## src/rtl/temp_mon_pkg.sv

```systemverilog
`default_nettype none
// ============================================================================
// Module      : temp_mon_pkg
// Description : Shared constants, FSM state type and width helper for the
//               temperature averaging block.
//               Optional macro TEMP_AVG_RANGE_CHECK_EN uses TEMP_MIN/TEMP_MAX.
// Revision    : 1.0 - initial release
// ============================================================================
package temp_mon_pkg;

    // Acceptable reading window when range checking is compiled in
    localparam int TEMP_MIN      = 0;
    localparam int TEMP_MAX      = 60;

    // Default configuration of the averaging block
    localparam int SENSOR_NR_DEF = 5;
    localparam int DATA_W_DEF    = 8;

    typedef enum logic [1:0] {
        IDLE = 2'd0,
        ACC  = 2'd1,
        DIV  = 2'd2,
        DONE = 2'd3
    } temp_avg_state_t;

    // Sum width wide enough for SENSOR_NR readings of full scale
    function automatic int calc_sum_w(input int sensor_nr, input int data_w);
        return data_w + $clog2(sensor_nr + 1);
    endfunction

endpackage : temp_mon_pkg
`default_nettype wire

```

## src/rtl/temp_serial_divider.sv

```systemverilog
`default_nettype none
// ============================================================================
// Module      : temp_serial_divider
// Description : Restoring serial divider, one quotient bit per clock, MSB
//               first. DIVIDEND_W iterations after the start cycle; o_done
//               pulses for one cycle once quotient/remainder are final.
// Ports       : clk, rst (async, active-high)
//               i_start      - load operands and begin (ignored while busy)
//               i_dividend   - DIVIDEND_W-bit unsigned dividend
//               i_divisor    - DIVISOR_W-bit unsigned divisor (non-zero)
//               o_done       - one-cycle completion pulse
//               o_quotient   - quotient, held until the next start
//               o_remainder  - remainder, held until the next start
// Revision    : 1.0 - initial release
// ============================================================================
module temp_serial_divider #(
    parameter int DIVIDEND_W = 11,
    parameter int DIVISOR_W  = 8
) (
    input  logic                  clk,
    input  logic                  rst,
    input  logic                  i_start,
    input  logic [DIVIDEND_W-1:0] i_dividend,
    input  logic [DIVISOR_W-1:0]  i_divisor,
    output logic                  o_done,
    output logic [DIVIDEND_W-1:0] o_quotient,
    output logic [DIVISOR_W-1:0]  o_remainder
);

    localparam int c_cnt_w = $clog2(DIVIDEND_W + 1);

    logic                  r_busy;
    logic                  r_done;
    logic [c_cnt_w-1:0]    r_cnt;
    // Holds the unconsumed dividend bits in the top, quotient bits shift in
    // at the bottom; after the last iteration it is the full quotient.
    logic [DIVIDEND_W-1:0] r_quot;
    logic [DIVISOR_W-1:0]  r_rem;
    logic [DIVISOR_W-1:0]  r_divisor;

    logic [DIVISOR_W:0]    w_trial;
    logic                  w_ge;
    logic [DIVISOR_W-1:0]  w_diff;
    logic [DIVISOR_W-1:0]  w_rem_next;

    assign w_trial    = {r_rem, r_quot[DIVIDEND_W-1]};
    assign w_ge       = (w_trial >= {1'b0, r_divisor});
    // The subtraction result is below the divisor, so the low bits suffice
    assign w_diff     = w_trial[DIVISOR_W-1:0] - r_divisor;
    assign w_rem_next = w_ge ? w_diff : w_trial[DIVISOR_W-1:0];

    always_ff @(posedge clk or posedge rst) begin
        if (rst) begin
            r_busy    <= 1'b0;
            r_done    <= 1'b0;
            r_cnt     <= '0;
            r_quot    <= '0;
            r_rem     <= '0;
            r_divisor <= '0;
        end else begin
            r_done <= 1'b0;
            if (r_busy) begin
                r_quot <= {r_quot[DIVIDEND_W-2:0], w_ge};
                r_rem  <= w_rem_next;
                r_cnt  <= r_cnt - c_cnt_w'(1);
                if (r_cnt == c_cnt_w'(1)) begin
                    r_busy <= 1'b0;
                    r_done <= 1'b1;
                end
            end else if (i_start) begin
                r_quot    <= i_dividend;
                r_rem     <= '0;
                r_divisor <= i_divisor;
                r_cnt     <= c_cnt_w'(DIVIDEND_W);
                r_busy    <= 1'b1;
            end
        end
    end

    assign o_done      = r_done;
    assign o_quotient  = r_quot;
    assign o_remainder = r_rem;

endmodule : temp_serial_divider
`default_nettype wire

```

## src/rtl/temp_average_calc.sv

```systemverilog
`default_nettype none
// ============================================================================
// Module      : temp_average_calc
// Description : Averages the valid sensor readings: captures all readings on
//               start_i, accumulates one sensor per cycle, then divides the
//               sum by the active-sensor count with a serial divider. Results
//               stay stable between done_o pulses.
// Ports       : clk_i, rst_i (async, active-high)
//               start_i, sensors_data_i, sensors_valid_i - run request/inputs
//               busy_o, done_o                           - run status
//               temp_Q_o, temp_R_o, active_sensors_nr_o  - average result
//               no_sensor_o                              - zero-sensor run
//               out_of_range_o - only with TEMP_AVG_RANGE_CHECK_EN defined;
//                                a valid reading outside [TEMP_MIN,TEMP_MAX]
//                                was rejected in the last run
// Revision    : 1.0 - initial release
// ============================================================================
module temp_average_calc
    import temp_mon_pkg::*;
#(
    parameter int SENSOR_NR = SENSOR_NR_DEF,
    parameter int DATA_W    = DATA_W_DEF,
    parameter int OUT_W     = 16
) (
    input  logic                        clk_i,
    input  logic                        rst_i,
    input  logic                        start_i,
    input  logic [SENSOR_NR*DATA_W-1:0] sensors_data_i,
    input  logic [SENSOR_NR-1:0]        sensors_valid_i,
    output logic                        busy_o,
    output logic                        done_o,
    output logic [OUT_W-1:0]            temp_Q_o,
    output logic [OUT_W-1:0]            temp_R_o,
    output logic [7:0]                  active_sensors_nr_o,
    output logic                        no_sensor_o
`ifdef TEMP_AVG_RANGE_CHECK_EN
    ,
    output logic                        out_of_range_o
`endif
);

    localparam int c_sum_w = calc_sum_w(SENSOR_NR, DATA_W);
    localparam int c_idx_w = (SENSOR_NR > 1) ? $clog2(SENSOR_NR) : 1;

    temp_avg_state_t r_state;
    temp_avg_state_t w_state_next;

    // Captured readings shift down one sensor per ACC cycle, so the current
    // sensor always sits in the low slice.
    logic [SENSOR_NR*DATA_W-1:0] r_data;
    logic [SENSOR_NR-1:0]        r_valid;
    logic [c_sum_w-1:0]          r_sum;
    logic [7:0]                  r_count;
    logic [c_idx_w-1:0]          r_idx;

    logic [OUT_W-1:0]            r_q;
    logic [OUT_W-1:0]            r_r;
    logic [7:0]                  r_nr;
    logic                        r_no_sensor;

    logic [DATA_W-1:0]           w_cur;
    logic                        w_use;
    logic                        w_last;
    logic [c_sum_w-1:0]          w_sum_next;
    logic [7:0]                  w_count_next;
    logic                        w_div_start;
    logic                        w_div_done;
    logic [c_sum_w-1:0]          w_quot;
    logic [7:0]                  w_rem;

    assign w_cur  = r_data[DATA_W-1:0];
    assign w_last = (r_idx == c_idx_w'(SENSOR_NR - 1));

`ifdef TEMP_AVG_RANGE_CHECK_EN
    logic r_oor_run;
    logic r_oor;
    logic w_in_range;
    logic w_reject;

    assign w_in_range     = (int'(w_cur) >= TEMP_MIN) && (int'(w_cur) <= TEMP_MAX);
    assign w_reject       = r_valid[0] && !w_in_range;
    assign w_use          = r_valid[0] && w_in_range;
    assign out_of_range_o = r_oor;
`else
    assign w_use = r_valid[0];
`endif

    assign w_sum_next   = r_sum + (w_use ? c_sum_w'(w_cur) : c_sum_w'(0));
    assign w_count_next = r_count + (w_use ? 8'd1 : 8'd0);

    always_ff @(posedge clk_i or posedge rst_i) begin
        if (rst_i) begin
            r_state <= IDLE;
        end else begin
            r_state <= w_state_next;
        end
    end

    always_comb begin
        w_state_next = r_state;
        busy_o       = 1'b1;
        done_o       = 1'b0;
        w_div_start  = 1'b0;
        case (r_state)
            IDLE: begin
                busy_o = 1'b0;
                if (start_i) begin
                    w_state_next = ACC;
                end
            end
            ACC: begin
                if (w_last) begin
                    if (w_count_next != 8'd0) begin
                        // Divider is fed the final sum/count combinationally
                        // so it loads on the same edge DIV is entered.
                        w_div_start  = 1'b1;
                        w_state_next = DIV;
                    end else begin
                        w_state_next = DONE;
                    end
                end
            end
            DIV: begin
                if (w_div_done) begin
                    w_state_next = DONE;
                end
            end
            DONE: begin
                done_o       = 1'b1;
                w_state_next = IDLE;
            end
            default: begin
                w_state_next = IDLE;
            end
        endcase
    end

    always_ff @(posedge clk_i or posedge rst_i) begin
        if (rst_i) begin
            r_data      <= '0;
            r_valid     <= '0;
            r_sum       <= '0;
            r_count     <= '0;
            r_idx       <= '0;
            r_q         <= '0;
            r_r         <= '0;
            r_nr        <= '0;
            r_no_sensor <= 1'b0;
`ifdef TEMP_AVG_RANGE_CHECK_EN
            r_oor_run   <= 1'b0;
            r_oor       <= 1'b0;
`endif
        end else begin
            case (r_state)
                IDLE: begin
                    if (start_i) begin
                        r_data    <= sensors_data_i;
                        r_valid   <= sensors_valid_i;
                        r_sum     <= '0;
                        r_count   <= '0;
                        r_idx     <= '0;
`ifdef TEMP_AVG_RANGE_CHECK_EN
                        r_oor_run <= 1'b0;
`endif
                    end
                end
                ACC: begin
                    r_sum   <= w_sum_next;
                    r_count <= w_count_next;
                    r_idx   <= r_idx + c_idx_w'(1);
                    r_data  <= r_data >> DATA_W;
                    r_valid <= r_valid >> 1;
`ifdef TEMP_AVG_RANGE_CHECK_EN
                    r_oor_run <= r_oor_run | w_reject;
`endif
                    if (w_last && (w_count_next == 8'd0)) begin
                        r_q         <= '0;
                        r_r         <= '0;
                        r_nr        <= '0;
                        r_no_sensor <= 1'b1;
`ifdef TEMP_AVG_RANGE_CHECK_EN
                        r_oor       <= r_oor_run | w_reject;
`endif
                    end
                end
                DIV: begin
                    if (w_div_done) begin
                        r_q         <= OUT_W'(w_quot);
                        r_r         <= OUT_W'(w_rem);
                        r_nr        <= r_count;
                        r_no_sensor <= 1'b0;
`ifdef TEMP_AVG_RANGE_CHECK_EN
                        r_oor       <= r_oor_run;
`endif
                    end
                end
                default: begin
                end
            endcase
        end
    end

    temp_serial_divider #(
        .DIVIDEND_W (c_sum_w),
        .DIVISOR_W  (8)
    ) u_divider (
        .clk         (clk_i),
        .rst         (rst_i),
        .i_start     (w_div_start),
        .i_dividend  (w_sum_next),
        .i_divisor   (w_count_next),
        .o_done      (w_div_done),
        .o_quotient  (w_quot),
        .o_remainder (w_rem)
    );

    assign temp_Q_o            = r_q;
    assign temp_R_o            = r_r;
    assign active_sensors_nr_o = r_nr;
    assign no_sensor_o         = r_no_sensor;

endmodule : temp_average_calc
`default_nettype wire

```

## config.mk

```make
export PLATFORM = ihp-sg13g2
export DESIGN_NAME = temp_average_calc
export DESIGN_NICKNAME = d
export VERILOG_FILES = /design/src/rtl/temp_mon_pkg.sv /design/src/rtl/temp_serial_divider.sv /design/src/rtl/temp_average_calc.sv
export SDC_FILE = /design/constraint.sdc
export NUM_CORES = 1
export LEC_CHECK = 0
export ABC_AREA = 1
export BUFFER_PORTS_ARGS = -buffer_cell sg13g2_buf_1
export CAP_MARGIN = 10
export CELL_PAD_IN_SITES_DETAIL_PLACEMENT = 0
export CELL_PAD_IN_SITES_GLOBAL_PLACEMENT = 1
export CORE_MARGIN = 20
export CORE_UTILIZATION = 35
export CTS_CLUSTER_SIZE = 6
export DETAILED_ROUTE_END_ITERATION = 10
export PLACE_DENSITY = 0.64
export SETUP_SLACK_MARGIN = 0.3
export SLEW_MARGIN = 20
export SYNTH_ARGS = -nofsm -noshare
export SYNTH_HDL_FRONTEND = slang
export SYNTH_SLANG_ARGS = --single-unit
```

## constraint.sdc

```tcl
create_clock -name clk_i -period 3.6 [get_ports clk_i]
set_input_delay 0.72 -clock clk_i [delete_from_list [all_inputs] [get_ports clk_i]]
set_output_delay 0.72 -clock clk_i [all_outputs]
set_load 0.01 [all_outputs]
```

==> impl_metrics.yaml, run 1 <==
run_status:
  status: "complete, but fails checks"
  violations: "max-fanout violations"
setup_path:
  cp-start-kind: "flip-flop"
  critPathRequiredTime_ns: 3.83
  critical_path_buf_inv_count: 3
  worstSetupPathType: "flip-flop to flip-flop"
  slowest_stage: "dfrbpq_1"
  path_max_fanout: 8
  worstPathArrival_ns: 2.40
  cp_top_family: "simple AND/OR/NAND/NOR gates"
  path_cells: "nand3_1 > nor2_2 > nand3_1 > nand2b_2 > xnor2_1 > nor4_2 > nand2_2 > nand2_2 > nor2_2 > nor2_2 > nand2_2 > buf_1 > buf_1 > buf_1 > o21ai_1"
  cp_slowest_stage_delay_ns: 0.21
  critPathCaptureType: "flip-flop"
cells_and_area:
  area_growth_syn_to_layout_pct: 17.6
  final_cell_mix: "nand2_1 (162), buf_1 (143), dfrbpq_1 (130)"
  final_nets: 976
  fin_area_sq_um: 13900
  antennaDiodeCount: 0
  post-route-util_pct: 42.6
  layout_commonest_cell: "nand2_1"
  layout-drive-gt1-share_pct: 6.57
  instances_no_fill: 928
synth:
  yosysTopAreaCellShare_pct: 53.9
  synth-main-ff-cell: "dfrbpq_1"
  ys_warn_count: 1
  synth_top_area_cell: "dfrbpq_1"
  synth.area.top_cells: "dfrbpq_1 (54%), nand2_1 (10%), o21ai_1 (7.4%)"
  post_synth_inst_count: 772
  netlist_area_sq_um: 11800
  avgSynthCellArea_sq_um: 15.3
  synth_cell_types: 31
  synth_seq_cells: 130
  yosysSeqAreaShare_pct: 53.9
place:
  post-dp-hpwl_microns: 16600
  io_buffers: 77
  dp_slack_ns: 1.40
  postPlaceCellArea_sq_um: 12400
  place_congestion: 0.544
  dp_cells: 877
clock_tree:
  path_clk_slew_ns: 0.03
  cts_setup_buffers: 0
  clock_latency_ns: 0.37
  cts_hold_buf: 0
  root_buffer: "buf_8"
  cts_buffer_depth: 3
  postCtsResizedCells: 0
  numCtsBuffers: 49
  cts_sinks: 130
  cts_tree: "built"
  cts_htree_levels: 5
drt:
  num_vias: 5076
  wl_metal3_microns: 9810
  drc: 0
  drt-metal2-wl_microns: 11300
  drt_first_iter_violations: 153
  wl_per_cell_microns: 22.9
  postRouteAntennaNets: 0
  wl_microns: 21300
  routed-wl-metal4_microns: 156
  via_per_inst: 5.47
  drt_pass1_iterations: 4
global_route:
  use_metal3_pct: 9.81
  grt_most_used_layer: "Metal2"
  grt_pass1_wl_microns: 34100
  metal4_usage_pct: 0.00871
  antenna_found_initial: 0
  use_metal2_pct: 13.7
  overflow: 0
  grt_max_degree: 17
  grt_pass1_vias: 5376
  track_usage_pct: 5.77
floorplanning:
  taps: 0
  chipHeight_microns: 224
  die_w_microns: 224
  core_area_sq_um: 32600
  io_pins: 91
  start_util_pct: 36.3
  num_rows: 47
  dieArea_sq_um: 50100
timing:
  hold_violations: 0
  setup_ws_ns: 1.42
  fin_crit_sh_pct: 60.4
  hold-worst-slack_ns: 0.286
  setup-tns-final_ns: 0
  drv_fanout: 1
  rsz0062_at_grt: "no"
  setup_viol: 0
  slew_headroom_pct: 87.0
  fmax_mhz: 460
  worst_slew_pin_slew_ns: 0.327
  drv_slew: 0
  clock_skew_ns: 0.00379
  period_minus_slack_ns: 2.18
flow_run:
  drv_cap: 0
hold_path:
  hold_class: "flip-flop to flip-flop"
power_and_ir_drop:
  power.density_nw_per_um2: 461
  p_leak_nw: 1240
  ir_drop_uv: 5690
  finalPower_mw: 6.40
## worst reg2reg max path, delay by kind of cell, from the launching register on
family	cells	stage delay, ns
flip-flops	1	0.21
XOR/XNOR	1	0.14
AND/OR/NAND/NOR	10	1.13
AO/OA/AOI/OAI	1	0.12
buffers and inverters	3	0.44
## path summary, 6_finish.rpt
kind	to	depth (start not counted)	slack, ns	startpoint
worst min register to register	r_state[1]$_DFFE_PP0P_	1	0.29	u_divider.o_done$_DFF_PP0_
max in group asynchronous	u_divider.r_divisor[3]$_DFFE_PP0P_	6	2.08	rst_i
worst min-delay path	r_state[1]$_DFFE_PP0P_	1	0.29	u_divider.o_done$_DFF_PP0_
min in group asynchronous	r_sum[4]$_DFFE_PP0P_	2	0.69	rst_i
worst max register to register	temp_Q_o[5]$_DFFE_PP0P_	15	1.42	r_valid[0]$_DFFE_PP0P_
worst max-delay path	temp_Q_o[5]$_DFFE_PP0P_	15	1.42	r_valid[0]$_DFFE_PP0P_
## final cells by class
cell class / count / area (sq um)
fillers: 2037 / 18700
tie cells: 13 / 94.3
inverters: 90 / 497
flip-flops and latches: 130 / 6370
clock buffers: 49 / 1500
clock inverters: 2 / 10.9
multi-input cells: 501 / 4380
repair buffers: 143 / 1040
## power by group
group	total (mW)	internal, mW	switching, mW
logic	1.55	0.596	0.959
clock network	1.85	1.32	0.533
registers	2.99	2.76	0.228
## layer usage
layer | vias to the layer above | part of all wire, %
Metal1 | 2846 | -
Metal2 | 2193 | 53
Metal3 | 37 | 46
Metal4 | 0 | 0.73
Metal5 | - | 0
## kinds of logic (layout without fill, tap and decap cells)
kind of cell           count (synthesis)  after routing  share of synthesized area [%]
AO/OA/AOI/OAI                        169            169                           13.0
XOR/XNOR                              30             30                           3.69
buffers and inverters                140            284                           8.98
flip-flops                           130            130                           53.9
other                                  1             13                         0.0614
AND/OR/NAND/NOR                      302            302                           20.3
## Yosys cell counts, types with 6 or more instances
| cell | n |
|---|---|
| a21oi_1 | 70 |
| buf_1 | 38 |
| dfrbpq_1 | 130 |
| inv_1 | 88 |
| nand2_1 | 162 |
| nand2b_1 | 38 |
| nand3_1 | 26 |
| nor2_1 | 50 |
| nor2b_1 | 6 |
| o21ai_1 | 97 |
| xnor2_1 | 19 |
| xor2_1 | 11 |
## sequential cells by signal, indices dropped and copies added (netlist names)
signal	count
r_sum	11
r_idx	3
u_divider.o_remainder	8
u_divider.r_cnt	4
no_sensor_o	1
u_divider.o_done	1
r_state	2
temp_Q_o	11
r_valid	5
u_divider.r_divisor	8
u_divider.r_busy	1
r_data	40
active_sensors_nr_o	8
u_divider.o_quotient	11
temp_R_o	8
r_count	8
Note: power is estimated with default switching activity, not from simulation.
==> run 2: changes to the inputs <==
Settings changed: ABC_AREA 1 to 0, PLACE_DENSITY 0.64 to 0.66.
Clock period 3.6 ns to 1.75 ns, I/O delays scaled along.
==> run 2 against run 1 <==
Against the previous run: first-iteration DRC count increased by 53%; synthesized area increased by 8.6%; largest cell class unchanged; final cell count increased by 7.4%; clock skew increased by 0.0073 ns; the flow still finishes with violations (max-fanout violations).
==> impl_metrics.yaml, run 2 <==
power_and_ir_drop:
  seqPwrFrac_pct: 44.6
  power.density_nw_per_um2: 936
  ir_drop_uv: 12700
  combPwrFrac_pct: 28.5
  finalPower_mw: 14.2
  p_sw_share_pct: 28.0
  intPower_mw: 10.2
  power_switching_mw: 3.97
  p_leak_nw: 1350
  clkPwrFrac_pct: 26.9
clock_tree:
  path_clk_slew_ns: 0.02
  cts_sinks: 130
  cts_htree_levels: 5
  clock_latency_ns: 0.38
  root_buffer: "buf_8"
  numCtsBuffers: 49
  cts_buffer_depth: 3
  cts_tree: "built"
  cts_hold_buf: 0
timing:
  worst_slew_pin_slew_ns: 0.323
  rsz0062_at_grt: "yes"
  slew_headroom_pct: 87.1
  hold_violations: 0
  drv_slew: 0
  clock_skew_ns: 0.0111
  drv_fanout: 1
  setup-tns-final_ns: 0
  fin_crit_sh_pct: 80.8
  setup_viol: 0
  period_minus_slack_ns: 1.41
  fmax_mhz: 707
synth:
  yosysTopAreaCellShare_pct: 49.6
  synth_top_area_cell: "dfrbpq_1"
  ys_warn_count: 1
  post_synth_inst_count: 820
  netlist_area_sq_um: 12800
  synth_cell_types: 33
  synth.area.top_cells: "dfrbpq_1 (50%), o21ai_1 (6.9%), nand2_1 (5.1%)"
  synth_seq_cells: 130
  synth-main-ff-cell: "dfrbpq_1"
  yosysSeqAreaShare_pct: 49.6
  ys_top_cells_by_count: "dfrbpq_1 (130), o21ai_1 (97), nand2_1 (91), buf_1 (62), a21oi_1 (59)"
  avgSynthCellArea_sq_um: 15.6
  synth.most_common_cell: "dfrbpq_1"
drt:
  wl_per_cell_microns: 24.9
  via_per_inst: 5.97
  wl_metal3_microns: 12000
  drt_pass1_iterations: 4
  postRouteAntennaNets: 0
  routed-wl-metal4_microns: 413
  num_vias: 5950
  wl_microns: 24800
  drc: 0
  drt-metal2-wl_microns: 12400
  drt_first_iter_violations: 234
cells_and_area:
  layout-drive-gt1-share_pct: 10.0
  final_nets: 1045
  area_growth_syn_to_layout_pct: 18.2
  final_cell_mix: "buf_1 (178), dfrbpq_1 (120), o21ai_1 (97)"
  layout_commonest_cell: "buf_1"
  largest_register: "r_data"
  antennaDiodeCount: 0
  largest_reg_flops: 40
setup_path:
  cp_slowest_stage_delay_ns: 0.23
  worstPathArrival_ns: 1.67
  critical_path_buf_inv_count: 1
  critPathCaptureType: "flip-flop"
  cp-start-kind: "flip-flop"
  path_cells: "a22oi_1 > or2_1 > a221oi_1 > buf_1 > a221oi_1 > mux2_2 > or4_1 > nand3_1"
  cp_common_cell: "a221oi_1"
  cp_top_family: "compound AO/OA/AOI/OAI gates"
  path_max_fanout: 4
  worstSetupPathType: "flip-flop to flip-flop"
  slowest_stage: "a221oi_1"
  critPathRequiredTime_ns: 2.01
floorplanning:
  taps: 0
  core_area_sq_um: 35400
  dieArea_sq_um: 53600
  chipHeight_microns: 231
  num_rows: 49
  start_util_pct: 36.3
  io_pins: 91
  die_w_microns: 231
run_status:
  violations: "max-fanout violations"
  status: "complete, but fails checks"
global_route:
  antenna_found_initial: 0
  track_usage_pct: 6.10
  grt_max_degree: 17
  grt_pass1_vias: 6100
  grt_pass1_wl_microns: 38500
  overflow: 0
flow_run:
  drv_cap: 0
place:
  post-dp-hpwl_microns: 18600
  io_buffers: 77
  place_congestion: 0.529
hold_path:
  hold_class: "input pin to flip-flop"
[run 2: cell types whose count changed after synthesis, sizes merged, moves of 10 or more]
cell and delta:
nor3 +14, inv -34, mux2 +12, buf +41, nand2b -18, nor2 -27, a21o +14, nand2 -75
a22oi +45, a21oi -11, and2 +47, xnor2 -10
[run 2: metal layers]
| layer | up-vias | share of wire, % | track usage, % |
|---|---|---|---|
| Metal1 | 3221 | - | - |
| Metal2 | 2660 | 50 | 13.9 |
| Metal5 | - | 0.0081 | 0 |
| Metal4 | 2 | 1.7 | 0 |
| Metal3 | 67 | 48 | 10.8 |
[run 2: path summary, 6_finish.rpt]
check	from	cells after the start	slack (ns)	end
min in group asynchronous	rst_i	3	0.39	u_divider.o_remainder[7]$_DFFE_PP0P_
max	r_sum[0]$_DFFE_PP0P_	8	0.34	u_divider.o_quotient[6]$_DFFE_PP0P_
min reg2reg	r_data[15]$_DFFE_PP0P_	2	0.28	r_data[15]$_DFFE_PP0P_
max in group asynchronous	rst_i	4	1.01	temp_R_o[1]$_DFFE_PP0P_
max reg2reg	r_sum[0]$_DFFE_PP0P_	8	0.34	u_divider.o_quotient[6]$_DFFE_PP0P_
min	sensors_data_i[34]	3	0.16	r_data[34]$_DFFE_PP0P_
[run 2: power groups by stage]
| stage | logic [mW] | registers (mW) | clock network, mW |
|---|---|---|---|
| final | 4.04 | 6.33 | 3.82 |
| after global routing | 4.55 | 6.45 | 4.00 |
| after CTS | 3.95 | 6.33 | 3.86 |
| after detailed placement | 3.86 | 6.36 | 0 |
| after global placement | 3.88 | 6.34 | 0 |
| after floorplan | 3.16 | 6.17 | 0 |
[run 2: timing repair]
item,4_1_cts,5_1_grt
endpoints found under the hold margin,0,0
setup buffers,7,15
gates resized for setup,10,28
cloned,0,0
endpoints found under the setup margin,45,50
pin swaps,3,17
[run 2: cells by family after synthesis]
kind of cell	synth area share, %
and+or+nand+nor	19.4
buffers and inverters	9.55
xor gates and xnor gates	2.38
other	0.0566
DFF	49.6
muxes	1.70
AOI/OAI and AO/OA	17.3
[run 2: area by class of cell]
class	count	area, sq um
fillers	2185	20200
flip-flops and latches	130	6390
multi-input cells	542	5280
repair buffers	205	1580
clock buffers	49	1500
inverters	56	310
tie cells	13	94.3
clock inverters	2	10.9
[run 2: through the flow]
stage | utilization, % | cells | setup WS, ns | area [sq um] | hold WS [ns]
4_1_cts | 42.3 | 982 | 0.271 | 15000 | 0.123
3_5_place_dp | 37.8 | 924 | 0.108 | 13400 | 0.275
5_1_grt | 42.9 | 997 | 0.244 | 15200 | 0.140
3_3_place_gp | 37.8 | 924 | 0.102 | 13400 | 0.270
2_1_floorplan | - | 832 | 0.315 | 12900 | 0.262
6_report | 42.9 | 997 | 0.336 | 15200 | 0.155
[run 2: worst register-to-register path: stages, from the launching register on]
cell,delay (ns)
dfrbpq_1,0.21
a22oi_1,0.08
or2_1,0.14
a221oi_1,0.23
buf_1,0.14
a221oi_1,0.09
mux2_2,0.19
or4_1,0.19
nand3_1,0.04
